==> src/rtl/instr_fetch.sv <==
// Instruction fetch stage: issues synchronous imem reads at the PC address, holds the word
// for the decoder behind valid/ready and advances the PC once per capture. Option: FETCH_PERF_CNT_EN.
module instr_fetch #(
    parameter int ADDR_W  = 11,
    parameter int INSTR_W = 16
) (
    input  logic               clk,
    input  logic               rst,
    input  logic [ADDR_W-1:0]  pc_addr,
    input  logic               branch_flush,
    output logic               pc_inc,
    output logic [ADDR_W-1:0]  pc_cur_addr,
    output logic               imem_en,
    output logic [ADDR_W-1:0]  imem_addr,
    input  logic [INSTR_W-1:0] imem_rdata,
    output logic               instr_valid,
    input  logic               instr_ready,
    output logic [INSTR_W-1:0] instr,
    output logic [ADDR_W-1:0]  instr_pc
`ifdef FETCH_PERF_CNT_EN
    ,
    output logic [15:0]        perf_fetched,
    output logic [15:0]        perf_flushed
`endif
);

    typedef enum logic [1:0] {
        S_IDLE,
        S_FETCH,
        S_WAIT,
        S_HOLD
    } state_t;

    state_t            state;
    state_t            state_nxt;
    logic [ADDR_W-1:0] req_addr;
    logic              discard;
    logic              capture;
    logic              transfer;
    logic              drop;

    // NOTE: every signal driven here gets a default first so no path can infer a latch.
    always_comb begin
        state_nxt = state;
        capture   = 1'b0;
        transfer  = 1'b0;
        drop      = 1'b0;
        case (state)
            S_IDLE:  state_nxt = S_FETCH;
            S_FETCH: state_nxt = S_WAIT;
            S_WAIT: begin
                capture   = !discard && !branch_flush;
                drop      = !discard && branch_flush;
                state_nxt = capture ? S_HOLD : S_FETCH;
            end
            S_HOLD: begin
                // A flush wins over a simultaneous ready: the held word is dropped, not transferred.
                if (branch_flush) begin
                    drop      = 1'b1;
                    state_nxt = S_FETCH;
                end else if (instr_ready) begin
                    transfer  = 1'b1;
                    state_nxt = S_FETCH;
                end
            end
            default: state_nxt = S_IDLE;
        endcase
    end

    // Reset masks the increment so a reset during WAIT never advances the PC.
    assign pc_inc      = capture && !rst;
    assign pc_cur_addr = req_addr;
    assign imem_en     = (state == S_FETCH);
    assign imem_addr   = pc_addr;

    // NOTE: sequential state uses non-blocking assignments so every register samples pre-edge values.
    always_ff @(posedge clk) begin
        if (rst) begin
            state       <= S_IDLE;
            req_addr    <= '0;
            discard     <= 1'b0;
            instr_valid <= 1'b0;
            instr       <= '0;
            instr_pc    <= '0;
        end else begin
            state <= state_nxt;
            if (state == S_FETCH) begin
                req_addr <= pc_addr;
                discard  <= branch_flush;
            end
            if (state == S_WAIT) begin
                discard <= 1'b0;
            end
            if (capture) begin
                instr       <= imem_rdata;
                instr_pc    <= req_addr;
                instr_valid <= 1'b1;
            end
            if (transfer || (state == S_HOLD && drop)) begin
                instr_valid <= 1'b0;
            end
        end
    end

`ifdef FETCH_PERF_CNT_EN
    always_ff @(posedge clk) begin
        if (rst) begin
            perf_fetched <= '0;
            perf_flushed <= '0;
        end else begin
            if (transfer && perf_fetched != 16'hFFFF) begin
                perf_fetched <= perf_fetched + 16'd1;
            end
            if (drop && perf_flushed != 16'hFFFF) begin
                perf_flushed <= perf_flushed + 16'd1;
            end
        end
    end
`endif

endmodule
==> config.mk <==
export PLATFORM = ihp-sg13g2
export DESIGN_NAME = instr_fetch
export DESIGN_NICKNAME = d
export VERILOG_FILES = /design/src/rtl/instr_fetch.sv
export SDC_FILE = /design/constraint.sdc
export NUM_CORES = 1
export LEC_CHECK = 0
export BUFFER_PORTS_ARGS = -buffer_cell sg13g2_buf_4
export CAP_MARGIN = 20
export CORE_MARGIN = 20
export CORE_UTILIZATION = 54
export DETAILED_ROUTE_END_ITERATION = 10
export PLACE_DENSITY_LB_ADDON = 0.08
export SYNTH_ARGS = -nofsm -noshare
export SYNTH_HDL_FRONTEND = slang
export SYNTH_SLANG_ARGS = --single-unit
==> constraint.sdc <==
create_clock -name clk -period 1.6 [get_ports clk]
set_clock_uncertainty 0.15 [all_clocks]
set_input_delay 0.32 -clock clk [delete_from_list [all_inputs] [get_ports clk]]
set_output_delay 0.32 -clock clk [all_outputs]
set_load 0.02 [all_outputs]
---- Word level (Yosys, flattened, before mapping) ----
Index checks and enable logic that the tools add are counted.
storage, ports and cells
  register bits after elaboration ......... 42
  latch bits .............................. 0
  RAM bits ................................ 0
  ROM bits ................................ 0
  input port bits ......................... 31
  output and inout port bits .............. 52
  logic and storage cells ................. 31
  memories ................................ 0
cells by class
  add/subtract/negate cells ............... 0
  multiply operators ...................... 0
  divide/modulo/power cells ............... 0
  order comparisons ....................... 0
  eq/ne operators ......................... 4
  shifts and indexed selects .............. 0
  mux-type cells .......................... 10
  bitwise gates (word level) .............. 0
  reduce and logical (&&, ||, !) cells .... 11
operators by type and width
  operator              count
  $pmux W2 S4           1
  $mux W2               3
  $mux W1               5
  $eq A2 B2 Y1 const B  2
  $logic_and A1 B1 Y1   4
  $reduce_or A2 Y1      2
  $logic_not A1 Y1      3
  $ne A3 B3 Y1 const B  1
  $eq A2 B1 Y1 const B  1
  $logic_not A2 Y1      1
  $pmux W1 S2           1
  $logic_or A1 B1 Y1    1

---- Longest topological paths before layout ----
Gate-level depths: netlist of the first run.
  word-level depth ........................ 6
  gate-level depth with buffers ........... 5
  mapped depth without buffers ............ 4

---- Worst setup path before layout of the first run ----
Ideal clock, no wire load.
  kind .................................... input-to-output
  from .................................... input port branch_flush
  to ...................................... output port pc_inc
  data arrival time ....................... 855 ps
  required time ........................... 1,130 ps
  slack ................................... 275 ps
  cell stages on the path ................. 5
  cell sequence ........................... nor2_2 > and2_1 > buf_8 > buf_16 > nor2b_1
between the ends
  cells in the longest elaborated chain, start to end .. 4
ends and longest elaborated chain
  element              RTL line  RTL
  start, declared      10        input logic branch_flush,
  $logic_not A1 Y1     52        capture = !discard && !branch_flush;
  $logic_and A1 B1 Y1  52
  $mux W1              48        case (state)
  $logic_and A1 B1 Y1  71        assign pc_inc = capture && !rst;
  end, declared        11        output logic pc_inc,
No other way between the ends.

---- Worst setup path in the final report of the first run ----
  from .................................... register state[1]
  to ...................................... output port pc_inc
between the ends
  cells in the longest elaborated chain, start to end .. 3
ends and longest elaborated chain
  element                 RTL line  RTL
  start, declared         34        state_t state;
  start signal, assigned  86        state <= state_nxt;
  $eq A2 B2 Y1            48
  $mux W1                 48
  $logic_and A1 B1 Y1     71
No other way between the ends.

==> results.md, run 1 <==
- Outcome: completed
- # Post-CTS Setup Buffers: 0
- Post-route cell area: 0.00529 sq mm
- Tmin final: 1.50 ns
- Placed cell areas: 0.00512 sq mm
- Top-area cell type share of the netlist area: 54.9%
- Relative slew slack: 93.5%
- Hold worst-path end: pc_cur_addr[6]
- Critical Path Source Type: flip-flop
- H-tree levels: 3
- Synthesized netlist cell count: 198
- Resized cells post-CTS: 0
- DR iter-0 viols: 59
- CP endpoint kind: output port
- Path depth of the worst reg2reg path: 5
- Total GRT Usage: 7.11%
- Drt pass-1 iters: 4
- CP cell instances: nor2b_2 > and2_1 > nor2b_1 > buf_4
- Hold WC Path Type: input pin to flip-flop
- Static Leak: 0.116 uW
- Final setup vio count: 0
- CTS tree: built
- Worst Tran Pin Value: 0.162 ns
- Area growth syn-to-layout: 41.1%
- Hold Crit Start: pc_addr[6]
- IO Pins: 83
- Root Driver: buf_4
- Mapped Area: 0.00374 sq mm
- WL per Instance: 22.6 um
- RSZ-0062 raised after global routing: false
- Vias per cell: 4.66
- # Taps: 0
- Worst skew pair latency: 0.23 ns
- Number of max-cap violations: 0
- Buffers on Ports: 82
- Synth top area cells: dfrbpq_1, nor2b_1, mux2_1
- Hold Path Stages: 3
- CP Max Fanout: 7
- Fmax: 0.665 GHz
- Worst vdd ir: 2.21 mV
- Largest stage delay, worst path: 0.22 ns
- Die width: 123 um
- Layout Nets: 358
- Sink Count: 42
- Hold_buf cts: 0
- Fraction of layout cells with a size suffix above 1: 31.1%
- CTS clk-pin slew, worst paths: 0.04 ns
- Max-fanout violation count: 0
- ANT cells: 0
- Highest-delay cell along the critical path: dfrbpq_1
- Total CTS buffers: 9
- CORE AREA: 0.00659 sq mm
- Crit path DAT: 1.03 ns
- DP HPWL: 6.33 mm
- Largest net degree at the start of global routing: 9
- Die area: 0.0152 sq mm
- Post-Route WL: 7.48 mm
- Syn Area/Cell: 18.9 sq um
- Cell with the most instances after synthesis: nor2b_1
- Gpl congestion: 0.551
- DR WL Metal4: 31 um
- Synth unique cells: 21
- Initial antenna violation count: 0
- Power Dens Cells: 413 mW/mm^2
- Drc violations: 0
- Clk buf depth: 2
- #FFs+latches synth: 42
- Period Utilization, post-route: 94.0%
- Setup TNS: 0 ns
- Ys Warns: 1
- Grt ovf: 0
- Fin. Hold Viols: 0
- Data required time of the worst path: 1.13 ns
- Detail Route Antenna Nets: 0
- Seq/Total Area, Yosys: 54.9%
- FF-to-FF setup slack: 0.34 ns
- Slew Limit Fails: 0
- CP Class: flip-flop to output port
- Metal2 wire length: 4.39 mm
- Row cnt: 21
- Die height: 123 um
- First-pass GRT wire length: 11.8 mm
- Largest area contributor in the netlist: dfrbpq_1
- WL Metal3: 3.06 mm
- Ys flop type: dfrbpq_1
- Via count: 1542
- Worst r2r src: state[1]
- RR Endpoint: instr_pc[4]
- Initial Utilization: 56.8%
- Vias in the first global route: 1708
- Synth top cells by count: nor2b_1, dfrbpq_1, nand2_1, mux2_1, buf_1
[through the flow]
step	instances	util [%]	setup WS [ns]	hold slack (ns)	power (uW)
after floorplan	239	-	0.275	0.140	1630
after global placement	316	77.7	0.224	0.139	1740
after detailed placement	316	77.7	0.211	0.142	1740
after CTS	331	80.2	0.0843	0.107	2200
after global routing	331	80.2	0.00503	0.0924	2260
final	331	80.2	0.0961	0.115	2180
[sequential cells by signal (all words and copies together) (netlist names)]
name,count
discard,1
instr,16
instr_pc,11
instr_valid,1
pc_cur_addr,11
state,2
[cells in the final DEF, fill, tap and decap left out, drive strengths merged]
cell type	count
inv	8
buf	110
a22oi	2
nor3	1
mux2	27
tiehi	42
nor2b	56
nor2	5
and2	1
dfrbpq	42
nand2	22
nand2b	1
o21ai	1
a21oi	12
xnor2	1
[cell families (layout without fill, tap and decap cells)]
kind of cell              count (synthesis)  count (layout)  share of synthesized area [%]
xor gates and xnor gates                  1               1                          0.388
muxes                                    27              27                           13.5
AOI/OAI and AO/OA                        15              15                           3.73
buffers and inverters                    26             118                           7.56
DFF                                      42              42                           54.9
and+or+nand+nor                          86              86                           19.7
other                                     1              42                          0.194
[per-layer routing]
layer / up-vias / track usage (%) / share of wire, %
Metal1: 882 / - / -
Metal2: 650 / 19.3 / 59
Metal3: 10 / 10.3 / 41
Metal4: 0 / 0 / 0.41
Metal5: - / 0 / 0
[area by class of cell]
| type | count | area [sq um] |
|---|---|---|
| sequential | 42 | 2060 |
| fill | 297 | 1310 |
| multi-input combinational | 129 | 1400 |
| timing repair buffer | 101 | 1350 |
| clock inverter | 6 | 32.7 |
| inverter | 2 | 10.9 |
| tie | 42 | 305 |
| clock buffer | 9 | 131 |
[report_power, final]
group	internal (uW)	switching, uW
sequential	1460	16.5
clock	218	241
combinational	133	112
total	1810	369
[how the worst max path moves through the flow]
stage                       from     end  cells past startpoint
floorplan           branch_flush  pc_inc                      5
finish                  state[1]  pc_inc                      4
global placement    branch_flush  pc_inc                      5
global route            state[1]  pc_inc                      4
CTS                     state[1]  pc_inc                      4
detailed placement  branch_flush  pc_inc                      5
[worst max-delay path, delay by kind of cell, from the launching register on]
family | cells | cell delay [ns]
flops | 1 | 0.22
buf+inv | 1 | 0.12
simple gates | 3 | 0.47
No activity file was read; power rests on OpenSTA's default activity.
==> inputs of run 2 (changes only) <==
- CORE_UTILIZATION: 54 -> 50
- clock period: 1.6 -> 1.7 ns (I/O delays scaled with it)
==> run 2 against run 1 <==
Compared with the run above: sequential cell count did not move; worst hold slack gained 0.013 ns; critical path type unchanged; setup slack better by 0.035 ns; combinational power down 7%; count of clock-buffer cells in the layout unchanged; design area fell by 0.41%; first-iteration DRC count decreased by 14%.
==> results.md, run 2 (same netlist as run 1, synthesis figures left out) <==
- Outcome: completed (unchanged)
- Vias per cell: 4.60 (was 4.66)
- Final core utilization: 73.7% (was 80.2%)
- Root Driver: buf_4 (unchanged)
- Data required time of the worst path: 1.21 ns (was 1.13 ns)
- Commonest non-fill, non-tap cell in the layout: buf_4 (unchanged)
- Worst vdd ir: 3.69 mV (was 2.21 mV)
- Most flops, register: instr (unchanged)
- DP HPWL: 5.94 mm (was 6.33 mm)
- Buffers on Ports: 82 (unchanged)
- Grt ovf: 0 (unchanged)
- CTS tree: built (unchanged)
- Final setup vio count: 0 (unchanged)
- Placed instance count: 316 (unchanged)
- Slew Limit Fails: 0 (unchanged)
- # Taps: 0 (unchanged)
- Initial antenna violation count: 0 (unchanged)
- Detail Route Antenna Nets: 0 (unchanged)
- Fin. Hold Viols: 0 (unchanged)
- Area growth syn-to-layout: 40.6% (was 41.1%)
- CP Class: flip-flop to output port (unchanged)
- Hold WC Path Type: input pin to flip-flop (unchanged)
- CTS clk-pin slew, worst paths: 0.05 ns (was 0.04 ns)
- IO Pins: 83 (unchanged)
- ANT cells: 0 (unchanged)
- WL per Instance: 21.6 um (was 22.6 um)
- Drc violations: 0 (unchanged)
- Placed cell areas: 0.00510 sq mm (was 0.00512 sq mm)
- First-pass GRT wire length: 10.8 mm (was 11.8 mm)
- DR iter-0 viols: 51 (was 59)
- Die height: 127 um (was 123 um)
- CORE AREA: 0.00715 sq mm (was 0.00659 sq mm)
- Relative slew slack: 92.4% (was 93.5%)
- Hold_buf cts: 0 (unchanged)
- Vias in the first global route: 1648 (was 1708)
- Fraction of layout cells with a size suffix above 1: 30.8% (was 31.1%)
- Fillers: 331 (was 297)
- Largest net degree at the start of global routing: 9 (unchanged)
- Row cnt: 22 (was 21)
- WHS: 0.128 ns (was 0.115 ns)
- Crit path DAT: 1.08 ns (was 1.03 ns)
- # Post-CTS Setup Buffers: 0 (unchanged)
- H-tree levels: 3 (unchanged)
- Layout Nets: 358 (unchanged)
- Tmin final: 1.57 ns
- Die area: 0.0160 sq mm (was 0.0152 sq mm)
- Worst skew pair latency: 0.23 ns (about the same)
- Gpl congestion: 0.553 (was 0.551)
- Setup TNS: 0 ns (unchanged)
- Worst Tran Pin Value: 0.190 ns (was 0.162 ns)
- Initial Utilization: 52.4% (was 56.8%)
- Clk buf depth: 2 (unchanged)
- Critical Path Source Type: flip-flop (unchanged)
- RSZ-0062 raised after global routing: false (unchanged)
- Period Utilization, post-route: 92.3%
- CP Max Fanout: 8 (was 7)
- Post-route insts no fill: 331 (unchanged)
- Most frequent cells in the layout: buf_4, nor2b_1, dfrbpq_1, tiehi, nand2_1 (unchanged)
- Number of flip-flops in the largest register: 16 (unchanged)
- Post-route cell area: 0.00526 sq mm (was 0.00529 sq mm)
- Die width: 127 um (was 123 um)
- Power Dens Cells: 390 mW/mm^2 (was 413 mW/mm^2)
- Total GRT Usage: 6.37% (was 7.11%)
- Via count: 1521 (was 1542)
- Number of max-cap violations: 0 (unchanged)
- Fmax: 0.638 GHz
- Drt pass-1 iters: 4 (unchanged)
- CP endpoint kind: output port (unchanged)
- Resized cells post-CTS: 0 (unchanged)
- Total CTS buffers: 9 (unchanged)
- Max-fanout violation count: 0 (unchanged)
- Static Leak: 0.156 uW (was 0.116 uW)
- Post-Route WL: 7.14 mm (was 7.48 mm)
- Sink Count: 42 (unchanged)
[run 2: power breakdown]
part           internal, uW  switching (uW)
clock                   205             230
sequential             1380            15.1
combinational           123             103
total                  1700             349
[run 2: routing by layer]
layer / share of wire (%) / global-route usage, % / wire, um
Metal5: 0 / 0 / 0
Metal4: 0.25 / 0 / 18
Metal3: 44 / 9.73 / 3140
Metal2: 56 / 16.7 / 3980
[run 2: final timing paths]
path / startpoint / end / slack [ns] / depth (start not counted)
setup / recovery: state[1] / pc_inc / 0.13 / 4
setup reg to reg: state[1] / instr_pc[9] / 0.42 / 4
hold reg to reg: instr_valid / instr_valid / 0.15 / 2
hold / removal: pc_addr[9] / pc_cur_addr[9] / 0.13 / 3
[run 2: cell type report]
type                            instances  area [sq um]  area share (%)
Clock buffer                            9           131            2.48
Inverter                                2          10.9           0.207
Timing Repair Buffer                  101          1330            25.3
Clock inverter                          6          32.7           0.620
Sequential cell                        42          2060            39.1
Multi-Input combinational cell        129          1400            26.5
Tie cell                               42           305            5.79
[run 2: per-stage QoR]
| stage | worst slack [ns] | power [uW] |
|---|---|---|
| 4_1_cts | 0.118 | 2060 |
| 2_1_floorplan | 0.335 | 1530 |
| 3_5_place_dp | 0.230 | 1640 |
| 6_report | 0.131 | 2050 |
| 5_1_grt | 0.0242 | 2130 |
| 3_3_place_gp | 0.243 | 1630 |
[run 2: critical path: stages (launching register included)]
cell and delay, ns:
dfrbpq_1 0.22, nor2b_2 0.14, and2_1 0.22, nor2b_1 0.15, buf_4 0.11
